<file path="config.mk">
export PLATFORM = asap7
export DESIGN_NAME = bus_req_bridge
export DESIGN_NICKNAME = d
export VERILOG_FILES = /design/src/rtl/bus_req_bridge.sv
export SDC_FILE = /design/constraint.sdc
export NUM_CORES = 1
export LEC_CHECK = 0
export BUFFER_PORTS_ARGS = -buffer_cell BUFx2_ASAP7_75t_R
export CAP_MARGIN = 30
export CORE_MARGIN = 1
export CORE_UTILIZATION = 33
export CORNER = BC
export CTS_BUF_LIST = BUFx4_ASAP7_75t_R
export DETAILED_ROUTE_END_ITERATION = 8
export GPL_TIMING_DRIVEN = 0
export PLACE_DENSITY_LB_ADDON = 0.08
export SYNTH_ARGS = -nofsm -noshare
export SYNTH_HDL_FRONTEND = slang
export SYNTH_SLANG_ARGS = --single-unit
</file>
<file path="constraint.sdc">
# times in ps, capacitances in fF
create_clock -name clk -period 340 [get_ports clk]
set_input_delay 68 -clock clk [delete_from_list [all_inputs] [get_ports clk]]
set_output_delay 68 -clock clk [all_outputs]
set_load 5 [all_outputs]
</file>
<file path="src/rtl/bus_req_bridge.sv">
// Host-side request/response front end of the ghostbus: one transaction at a time, fixed read latency.
// Optional write responses are enabled by defining BUS_REQ_BRIDGE_WRESP_EN.
module bus_req_bridge #(
    parameter int AW       = 24,
    parameter int DW       = 32,
    parameter int READ_LAT = 1
) (
    input  logic          clk,
    input  logic          rst_n,
    input  logic          req_valid,
    output logic          req_ready,
    input  logic          req_write,
    input  logic [AW-1:0] req_addr,
    input  logic [DW-1:0] req_wdata,
    output logic          resp_valid,
    input  logic          resp_ready,
    output logic [DW-1:0] resp_rdata,
    output logic          o_clk,
    output logic [AW-1:0] o_addr,
    output logic [DW-1:0] o_wdata,
    input  logic [DW-1:0] o_rdata,
    output logic          o_wstb
);

    typedef enum logic [1:0] {
        ST_IDLE  = 2'd0,
        ST_WRITE = 2'd1,
        ST_READ  = 2'd2,
        ST_RESP  = 2'd3
    } state_t;

    // Latency counter is 4 bits; READ_LAT is legal only in 0..15.
    localparam logic [3:0] LAT_C = READ_LAT[3:0];

    state_t        state_q, state_d;
    logic [3:0]    cnt_q, cnt_d;
    logic [AW-1:0] addr_q, addr_d;
    logic [DW-1:0] wdata_q, wdata_d;
    logic          wstb_q, wstb_d;
    logic [DW-1:0] rdata_q, rdata_d;
    logic          rvalid_q, rvalid_d;

    // Next-state and registered-output computation for the transaction FSM.
    always_comb begin
        state_d  = state_q;
        cnt_d    = cnt_q;
        addr_d   = addr_q;
        wdata_d  = wdata_q;
        wstb_d   = 1'b0;
        rdata_d  = rdata_q;
        rvalid_d = rvalid_q;
        case (state_q)
            ST_IDLE: begin
                if (req_valid) begin
                    addr_d = req_addr;
                    if (req_write) begin
                        wdata_d = req_wdata;
                        wstb_d  = 1'b1;
                        state_d = ST_WRITE;
                    end else begin
                        cnt_d   = 4'd0;
                        state_d = ST_READ;
                    end
                end else begin
                    state_d = ST_IDLE;
                end
            end
            ST_WRITE: begin
`ifdef BUS_REQ_BRIDGE_WRESP_EN
                rdata_d  = '0;
                rvalid_d = 1'b1;
                state_d  = ST_RESP;
`else
                state_d  = ST_IDLE;
`endif
            end
            ST_READ: begin
                if (cnt_q == LAT_C) begin
                    rdata_d  = o_rdata;
                    rvalid_d = 1'b1;
                    state_d  = ST_RESP;
                end else begin
                    cnt_d = cnt_q + 4'd1;
                end
            end
            ST_RESP: begin
                if (resp_ready) begin
                    rvalid_d = 1'b0;
                    state_d  = ST_IDLE;
                end else begin
                    rvalid_d = 1'b1;
                end
            end
            default: begin
                rvalid_d = 1'b0;
                state_d  = ST_IDLE;
            end
        endcase
    end

    // State and output registers with synchronous active-low reset.
    always_ff @(posedge clk) begin
        if (!rst_n) begin
            state_q  <= ST_IDLE;
            cnt_q    <= 4'd0;
            addr_q   <= '0;
            wdata_q  <= '0;
            wstb_q   <= 1'b0;
            rdata_q  <= '0;
            rvalid_q <= 1'b0;
        end else begin
            state_q  <= state_d;
            cnt_q    <= cnt_d;
            addr_q   <= addr_d;
            wdata_q  <= wdata_d;
            wstb_q   <= wstb_d;
            rdata_q  <= rdata_d;
            rvalid_q <= rvalid_d;
        end
    end

    assign req_ready  = (state_q == ST_IDLE);
    assign resp_valid = rvalid_q;
    assign resp_rdata = rdata_q;
    assign o_clk      = clk;
    assign o_addr     = addr_q;
    assign o_wdata    = wdata_q;
    assign o_wstb     = wstb_q;

endmodule

</file>
# After elaboration in Yosys (flattened, before gate mapping)
# Index checks and enable logic that the tools add are counted.
[op_classes] n_eq_ne=9 add_sub_neg=1 mux=13 reduce_logical=10
[op_table] cell="$mux W4" count=3
[op_table] cell="$ne A2 B2 Y1 const B" count=5
[op_table] cell="$mux W2" count=4
[op_table] cell="$pmux W2 S4" count=1
[op_table] cell="$pmux W4 S2" count=1
[op_table] cell="$reduce_and A2 Y1" count=4
[op_table] cell="$reduce_and A3 Y1" count=2
[op_table] cell="$add A4 B1 Y4 const B" count=1
[op_table] cell="$eq A2 B2 Y1 const B" count=2
[op_table] cell="$eq A4 B1 Y1 const B" count=1
[op_table] cell="$reduce_and A4 Y1" count=1
[op_table] cell="$reduce_bool A2 Y1" count=2
[op_table] cell="$mux W1" count=3
[op_table] cell="$eq A2 B1 Y1 const B" count=1
[op_table] cell="$logic_not A2 Y1" count=1
[op_table] cell="$pmux W1 S2" count=1
[word_totals] wordCells=40 out_inout_bits=92 in_bits=93 register_bits=96

# Depth between registers and ports, before layout
# Gate-level depths: netlist of run 1.
[depth] ltp_word=3 depth_mapped=7

==> results.md, run 1 <==
- Worst EP arrival: about 240 ps
- Compound-Gate Fraction of Synth Area: 0.209
- Simple-gate share of the synthesized area: 0.171
- Initial Util: 0.334
- Main combinational cell family by area after synthesis: compound AO/OA/AOI/OAI gates
- Post-layout util: 0.440
- Total gr overflow: 0
- Std-Cell Rows: 48
- Via count: 4379
- Count of buffers from port buffering: around 180
- Setup WS pre-CTS: 73.2 ps
- Fin cells: between 700 and 800
- Max-slew violation count: 0
- WHS Path Cells: 2
- Synthesized net count: 531
- First-pass GRT wire length: 2.16 mm
- Crit path launch: clk
- Final Wtd Congestion: 0.564
- Final ANT Viol Nets: 0
- Slowest stage cell, crit path: BUFx2
- Final setup vio count: 0
- Setup TNS: 0 ps
- Final hold vios: 0
- Final wirelength: 1.36 mm
- Launch point of the worst reg-to-reg path: state_q[0]
- Leading area contributor after synthesis: DFFHQNx1
- Cells after synthesis: 438
- Type of the most critical hold path: in2reg
- Max-cap violations: 0
- Worst Tran Pin Value: 45.4 ps
- Post_cts resized: 0
- Critical Path End Type: primary output
- Yosys cell types: 23
- Avg Inst Size Synth: 0.129 sq um
- Outcome: finished, final reports clean
- Synth top area share: 0.495
- Worst endpoint required time: 272 ps
- Drt first-iter violations: 75
- Vias in the first global route: 4509
- Area grow syn2layout: 31.7%
- Setup ws final: 36.2 ps
- CP Launch Type: clock port
- Slew HR: 0.858
- Worst-path cell chain: BUFx4 > BUFx4 > BUFx2 > BUFx2
- Adder-cell share of the synthesized area: 0
- Largest net degree at the start of global routing: 16
- Drt pass-1 iters: 3
- Critical Path Max Stage Delay: 18 ps
- Post-synthesis xor/xnor area fraction: 0
- Leakage Power: 46.0 nW
- Clk slew on worst S/H paths: 22 ps
- Total track usage: 0.0751
- Grt peak-use layer: M2
- Layout Nets: 728
- M2 usage: 0.161
- Fin Hold WS: 19.7 ps
- Crit Reg-Reg Endpoint: resp_rdata[22]
- Hold buffer count at cts: 0
- M3 Usage GRT: 0.125
- Reg2Reg Setup Slack: 150 ps
- Wire length per cell: 1.85 um
- PwrDens: 12600 nW/um^2
- Largest fanout on the critical path: 2
- Antenna Cells: 0
- Synth warnings: 1
- Post-DP HPWL: about 1.1 mm
- Reg2reg path depth: 7
- Top-Level Pins: 185
- Vert. Die Dim: 15.1 um
- Via density per instance: 5.95
- Yosys reg bits: 96
- DIE AREA: 228 sq um
- Drt drc: 0
- Skew-Pair Late Insertion Delay: 65 ps
- Setup CP Type: clk2out
- RSZ-0062 raised after global routing: no
- Post-placement cell count: 717
- Register area share after synthesis: 0.495
- Hold Path End: o_wdata[13]
- Postcts setup bufs: 0
- Core area: 169 sq um
- Synth area leaders: DFFHQNx1 49%, OA211x2 19%, NAND2x1 14%, INVx1 7.6%, BUFx2 2.8%
- Worst vdd ir: 2.67 mV
- Hold path startpoint: req_wdata[13]
- M4 usage: 0.0383
- Chip width: 15.1 um
- Mapped Area: between 50 and 60 sq um
- Clk_skew: between 3 and 4 ps
- Share of cells above drive strength 1: 0.525
- CTS tree: done
[worst max-delay path, delay by kind of cell]
family / cells / cell delay [ps]
buf+inv: 4 / 65
[per-stage QoR]
step / power, mW / instance area, sq um
CTS: 0.951 / 74.6
global placement: 0.702 / 72.7
detailed placement: 0.702 / 72.7
global route: 0.974 / 74.6
finish: 0.942 / 74.6
floorplan: 0.634 / 56.6
[how the worst max path moves through the flow]
stage / cells past startpoint / slack (ps) / end
after floorplan: 1 / 85 / o_clk
after global placement: 2 / 73 / o_clk
after detailed placement: 2 / 73 / o_clk
after CTS: 4 / 34 / o_clk
after global routing: 4 / 34 / o_clk
final: 4 / 36 / o_clk
[sequential cells by signal, summed over array words and instances (netlist names)]
register	flops
o_wdata	32
resp_rdata	32
o_addr	24
cnt_q	4
state_q	2
o_wstb	1
resp_valid	1
[Yosys cell counts (all sizes together)]
master / n
AND2: 1
AND3: 3
AND4: 2
AO21: 2
AOI21: 1
AOI211: 1
BUF: 32
DFFHQN: 96
INV: 99
NAND2: 91
NAND3: 1
NOR2: 2
OA21: 5
OA211: 92
OAI21: 1
OR2: 3
OR3: 3
OR4: 2
OR5: 1
[metal layers]
| layer | up-vias | wire (um) |
|---|---|---|
| M1 | 1793 | - |
| M2 | 2187 | 549 |
| M3 | 275 | 547 |
| M4 | 124 | 134 |
| M5 | 0 | 132 |
| M6 | 0 | 0 |
| M7 | - | 0 |
[cell families after synthesis]
kind of cell    after synthesis
flops                        96
compound gates              102
buf+inv                     131
simple gates                109
[power breakdown]
group          internal [mW]  total, mW  switching [mW]
clock                  0.114      0.276           0.161
sequential             0.458      0.476          0.0179
combinational         0.0878      0.191           0.103
[cell usage in the layout, fill, tap and decap left out]
master    Yosys  final
AND2x2        1      1
AND3x1        3      3
AND4x1        2      2
AO21x1        2      2
AOI211x1      1      1
AOI21x1       1      1
BUFx2        22    205
BUFx3         5      5
BUFx4         0     14
BUFx4f        1      1
BUFx6f        4      4
DFFHQNx1     96     96
INVx1        98     98
INVx2         1      2
INVx3         0      2
INVx4         0      1
INVx5         0      1
NAND2x1      91     91
NAND3x1       1      1
NOR2x1        2      2
OA211x2      92     92
OA21x2        5      5
OAI21x1       1      1
OR2x2         3      3
OR3x1         3      3
OR4x1         2      2
OR5x1         1      1
[cell type report]
| type | count | area, sq um |
|---|---|---|
| Tap cell | 96 | 2.80 |
| Fill cell | 927 | 94.8 |
| Clock buffer | 15 | 1.50 |
| Sequential cell | 96 | 28.0 |
| Buffer | 32 | 2.74 |
| Multi-Input combinational cell | 211 | 21.5 |
| Timing Repair Buffer | 182 | 13.3 |
| Inverter | 99 | 4.34 |
| Clock inverter | 5 | 0.394 |
(Power assumes the default switching activity.)
==> run 2: changes to the inputs <==
--- a/config.mk
+++ b/config.mk
@@ -7,6 +7,7 @@
 export LEC_CHECK = 0
 export BUFFER_PORTS_ARGS = -buffer_cell BUFx2_ASAP7_75t_R
 export CAP_MARGIN = 30
+export CORE_ASPECT_RATIO = 1.4
 export CORE_MARGIN = 1
 export CORE_UTILIZATION = 33
 export CORNER = BC
==> run 2 against run 1 <==
Effect of this change:
- non-clock buffer count did not move
- sequential cell count did not move
- largest cell class unchanged
- critical path type unchanged
- final cell count rose by 2.4%
- register-to-register slack got worse by 2 ps
- highest routed layer unchanged
- via count rose by 2.5%
- utilization rose by 0.24 points
- final area rose by 0.65%
- hold slack got worse by 1.3 ps
- critical path depth did not move
==> results.md, run 2 (synthesized netlist as in run 1, its figures left out) <==
- Chip width: 13.1 um (was 15.1 um)
- Worst vdd ir: 3.89 mV (was 2.67 mV)
- Setup CP Type: clk2out (unchanged)
- Top-Level Pins: 185 (unchanged)
- Fillers: 945 (was 927)
- Buffers plus inverters on the worst setup path: 4 (unchanged)
- Hold buffer count at cts: 0 (unchanged)
- Slowest stage cell, crit path: BUFx2 (unchanged)
- Fin cells: 754 (was 736)
- Drt drc: 0 (unchanged)
- Largest net degree at the start of global routing: 16 (unchanged)
- Count of buffers from port buffering: 183 (unchanged)
- Leakage Power: 46.0 nW (about the same)
- Core area: 170 sq um (was 169 sq um)
- Clk_skew: 4.71 ps (was 3.21 ps)
- Std-Cell Rows: 57 (was 48)
- Commonest non-fill, non-tap cell in the layout: BUFx2 (unchanged)
- Total track usage: 0.0752 (was 0.0751)
- WHS Path Cells: 2 (unchanged)
- Type of the most critical hold path: in2reg (unchanged)
- Setup TNS: 0 ps (unchanged)
- Most frequent cells in the layout: 205 x BUFx2, 98 x INVx1, 96 x DFFHQNx1 (unchanged)
- Worst Tran Pin Value: 43.7 ps (was 45.4 ps)
- Critical Path Max Stage Delay: 18 ps (about the same)
- Fin Hold WS: 18.4 ps (was 19.7 ps)
- Setup ws final: 36.4 ps (was 36.2 ps)
- RSZ-0062 raised after global routing: no (unchanged)
- Slew HR: 0.864 (was 0.858)
- Final setup vio count: 0 (unchanged)
- Reg2reg path depth: 7 (unchanged)
- Setup WS pre-CTS: 73.2 ps (unchanged)
- Wire length per cell: 1.83 um (was 1.85 um)
- CP top delay family: buffers and inverters (unchanged)
- Drt pass-1 iters: 4 (was 3)
- Clk slew on worst S/H paths: 23 ps (was 22 ps)
- Critical Path End Type: primary output (unchanged)
- Final hold vios: 0 (unchanged)
- Post_cts resized: 0 (unchanged)
- Critical Path Stages: 4 (unchanged)
- First-pass GRT wire length: 2.13 mm (was 2.16 mm)
- Via density per instance: 5.95 (about the same)
- Total gr overflow: 0 (unchanged)
- Antenna Cells: 0 (unchanged)
- Final wirelength: 1.38 mm (was 1.36 mm)
- DIE AREA: 229 sq um (was 228 sq um)
- Post-DP HPWL: 1.09 mm (was 1.05 mm)
- Max-slew violation count: 0 (unchanged)
- Max-cap violations: 0 (unchanged)
- Vias in the first global route: 4522 (was 4509)
- Largest fanout on the critical path: 2 (unchanged)
- Postcts setup bufs: 0 (unchanged)
- Final ANT Viol Nets: 0 (unchanged)
- Outcome: finished, final reports clean (unchanged)
- Drt first-iter violations: 78 (was 75)
- Skew-Pair Late Insertion Delay: 67 ps (was 65 ps)
- Layout Nets: 728 (unchanged)
- Via count: 4488 (was 4379)
- CP Launch Type: clock port (unchanged)
- Final Wtd Congestion: 0.528 (was 0.564)
- Post-placement cell count: 735 (was 717)
- Share of cells above drive strength 1: 0.525 (unchanged)
- CTS tree: done (unchanged)
- Worst EP arrival: 236 ps (about the same)
- Worst endpoint required time: 272 ps (about the same)
- PwrDens: 12500 nW/um^2 (was 12600 nW/um^2)
- Area grow syn2layout: 32.6% (was 31.7%)
- Vert. Die Dim: 17.5 um (was 15.1 um)
- Worst-path cell chain: BUFx4 > BUFx4 > BUFx2 > BUFx2 (unchanged)
- Initial Util: 0.334 (about the same)
## run 2: cell types whose count changed in the layout (fill, tap and decap cells not counted)
cell / previous run / this run
INVx4: 1 / 3
BUFx4: 14 / 13
INVx5: 1 / 0
INVx3: 2 / 1
INVx2: 2 / 3
## run 2: layout make-up
| cell class | instances | area [sq um] | share of cell area |
|---|---|---|---|
| well taps | 114 | 3.32 | 0.0443 |
| multi-input cells | 211 | 21.5 | 0.287 |
| plain buffers | 32 | 2.74 | 0.0365 |
| inverters | 99 | 4.34 | 0.0579 |
| flip-flops and latches | 96 | 28.0 | 0.373 |
| clock buffers | 14 | 1.40 | 0.0187 |
| repair buffers | 182 | 13.3 | 0.177 |
| clock inverters | 6 | 0.452 | 0.00602 |
## run 2: worst reg2reg max path, stage delays in order, from the launching register on
cell and delay (ps):
DFFHQNx1 41, BUFx6f 17, INVx2 10, OR5x1 37, BUFx4f 21, BUFx6f 25
NAND2x1 11, OA211x2 20
## run 2: report_power, final
part | internal (mW) | switching (mW) | leakage [nW]
clock | 0.108 | 0.162 | 1.39
combinational | 0.0878 | 0.103 | 28.9
sequential | 0.458 | 0.0179 | 15.6
## run 2: routing by layer
metal / routed length (um) / vias to the layer above / part of all wire / global-route usage
M1: - / 1793 / - / -
M2: 489 / 2259 / 0.35 / 0.148
M3: 618 / 310 / 0.45 / 0.140
M4: 152 / 126 / 0.11 / 0.0357
M5: 123 / 0 / 0.089 / 0.0490
M6: 0 / 0 / 0 / 0
M7: 0 / - / 0 / 0
## run 2: worst paths after layout
check,from,endpoint,slack (ps)
worst min-delay path,req_wdata[17],o_wdata[17],18
worst min register to register,resp_valid,resp_valid,53
worst max register to register,state_q[0],resp_rdata[21],148
worst max-delay path,clk,o_clk,36
## run 2: stage by stage
stage / cell area, sq um / utilization / power (mW)
global route: 75.0 / 0.443 / 0.967
CTS: 75.0 / 0.443 / 0.945
floorplan: 56.6 / - / 0.634
detailed placement: 73.3 / 0.432 / 0.703
global placement: 73.3 / 0.432 / 0.702
finish: 75.0 / 0.443 / 0.937
==> run 3: changes to the inputs <==
--- a/config.mk
+++ b/config.mk
@@ -14,7 +14,6 @@
 export CTS_BUF_LIST = BUFx4_ASAP7_75t_R
 export DETAILED_ROUTE_END_ITERATION = 8
 export GPL_TIMING_DRIVEN = 0
-export PLACE_DENSITY_LB_ADDON = 0.08
 export SYNTH_ARGS = -nofsm -noshare
 export SYNTH_HDL_FRONTEND = slang
 export SYNTH_SLANG_ARGS = --single-unit
==> constraint.sdc (replaced) <==
# times in ps, capacitances in fF
create_clock -name clk -period 370 [get_ports clk]
set_input_delay 74 -clock clk [delete_from_list [all_inputs] [get_ports clk]]
set_output_delay 74 -clock clk [all_outputs]
set_load 5 [all_outputs]
==> run 3 against run 2 <==
Effect of this change:
- final area about the same
- die area stayed put
- largest power group unchanged
- largest cell class unchanged
- utilization hardly changed
- final cell count stayed put
- clock skew down 1.5 ps
- sequential power down 8.2%
- register-to-register slack better by 31 ps
- wire length up 1.2%
- clock power fell by 6%
==> results.md, run 3 (synthesized netlist as in run 1, its figures left out) <==
- Outcome: finished, final reports clean (unchanged)
- RSZ-0062 raised after global routing: no (unchanged)
- Leakage Power: 46.0 nW (about the same)
- Max-cap violations: 0 (unchanged)
- CTS tree: done (unchanged)
- Hold buffer count at cts: 0 (unchanged)
- Count of buffers from port buffering: 183 (unchanged)
- Layout Nets: 728 (unchanged)
- Post-DP HPWL: 1.10 mm (was 1.09 mm)
- Chip width: 13.1 um (unchanged)
- Final hold vios: 0 (unchanged)
- Worst vdd ir: 3.82 mV (was 3.89 mV)
- Share of cells above drive strength 1: 0.525 (unchanged)
- Power Total: 868 uW (was 937 uW)
- Max-slew violation count: 0 (unchanged)
- Initial Util: 0.334 (unchanged)
- Vias in the first global route: 4642 (was 4522)
- Worst EP arrival: 251 ps (was 236 ps)
- Worst Tran Pin Value: 43.8 ps (was 43.7 ps)
- DIE AREA: 229 sq um (unchanged)
- PwrDens: 11600 nW/um^2 (was 12500 nW/um^2)
- Setup CP Type: clk2out (unchanged)
- Top-Level Pins: 185 (unchanged)
- Drt first-iter violations: 83 (was 78)
- Largest net degree at the start of global routing: 16 (unchanged)
- Worst endpoint required time: 296 ps (was 272 ps)
- Vert. Die Dim: 17.5 um (unchanged)
- Most frequent cells in the layout: 205 x BUFx2, 98 x INVx1, 96 x DFFHQNx1 (unchanged)
- CP Launch Type: clock port (unchanged)
- Skew-Pair Late Insertion Delay: 65 ps (was 67 ps)
- Area grow syn2layout: 32.7% (was 32.6%)
- Via count: 4456 (was 4488)
- Clk slew on worst S/H paths: 22 ps (was 23 ps)
- Final setup vio count: 0 (unchanged)
- Postcts setup bufs: 0 (unchanged)
- Commonest non-fill, non-tap cell in the layout: BUFx2 (unchanged)
- Largest fanout on the critical path: 2 (unchanged)
- DR WL M4: 113 um (was 152 um)
- Antenna Cells: 0 (unchanged)
- Final wirelength: 1.40 mm (was 1.38 mm)
- Total gr overflow: 0 (unchanged)
- Drt pass-1 iters: 3 (was 4)
- Clk_skew: 3.25 ps (was 4.71 ps)
- Type of the most critical hold path: in2reg (unchanged)
- Final Wtd Congestion: 0.528 (about the same)
- Post_cts resized: 0 (unchanged)
- Critical Path End Type: primary output (unchanged)
- Final ANT Viol Nets: 0 (unchanged)
- Wire length on M3: 634 um (was 618 um)
- Slew HR: 0.863 (was 0.864)
- Drt drc: 0 (unchanged)
- Wire length per cell: 1.86 um (was 1.83 um)
- Std-Cell Rows: 57 (unchanged)
- M2 wire length: 512 um (was 489 um)
- Total track usage: 0.0760 (was 0.0752)
- Via density per instance: 5.91 (was 5.95)
- First-pass GRT wire length: 2.18 mm (was 2.13 mm)
- Core area: 170 sq um (unchanged)
- Setup TNS: 0 ps (unchanged)
## run 3: cell count changes in the layout (fill, tap and decap cells not counted), sizes merged
cell  previous run  this run
INV            105       104
BUF            228       229
## run 3: critical path, stage by stage
cell,delay [ps]
BUFx4,16
BUFx4,18
BUFx2,13
BUFx2,18
## run 3: area by class of cell
| class | count | area (sq um) |
|---|---|---|
| Timing Repair Buffer | 182 | 13.3 |
| Tap cell | 114 | 3.32 |
| Buffer | 32 | 2.74 |
| Inverter | 99 | 4.34 |
| Fill cell | 933 | 94.4 |
| Multi-Input combinational cell | 211 | 21.5 |
| Clock inverter | 5 | 0.408 |
| Clock buffer | 15 | 1.50 |
| Sequential cell | 96 | 28.0 |
## run 3: worst paths after layout
path                            depth (start not counted)  slack, ps    startpoint              to
worst max-delay path                                    4         45           clk           o_clk
worst min register to register                          2         53    resp_valid      resp_valid
worst max register to register                          7        178    state_q[0]  resp_rdata[23]
worst min-delay path                                    2         26  req_addr[22]      o_addr[22]
## run 3: power breakdown
part	internal [mW]	total (mW)	leakage, nW	switching [mW]
Clock	0.105	0.255	1.45	0.150
Combinational	0.0807	0.176	28.9	0.0955
Sequential	0.421	0.437	15.6	0.0165
Total	0.607	0.868	46.0	0.262
## run 3: through the flow
stage	setup slack [ps]	hold slack [ps]	instances	utilization	area (sq um)
final	45.4	25.9	754	0.443	75.1
after global routing	43.9	21.3	754	0.443	75.1
after CTS	44.4	23.6	754	0.443	75.1
after detailed placement	82.2	51.8	735	0.432	73.3
after global placement	82.2	51.7	735	0.432	73.3
after floorplan	94.2	55.4	438	-	56.6
## run 3: layer usage
layer / GRT usage / vias to the layer above / share of wire
M2: 0.152 / 2255 / 0.37
M3: 0.144 / 268 / 0.45
M1: - / 1793 / -
M4: 0.0283 / 140 / 0.081
M5: 0.0506 / 0 / 0.099
M7: 0 / - / 0
M6: 0 / 0 / 0
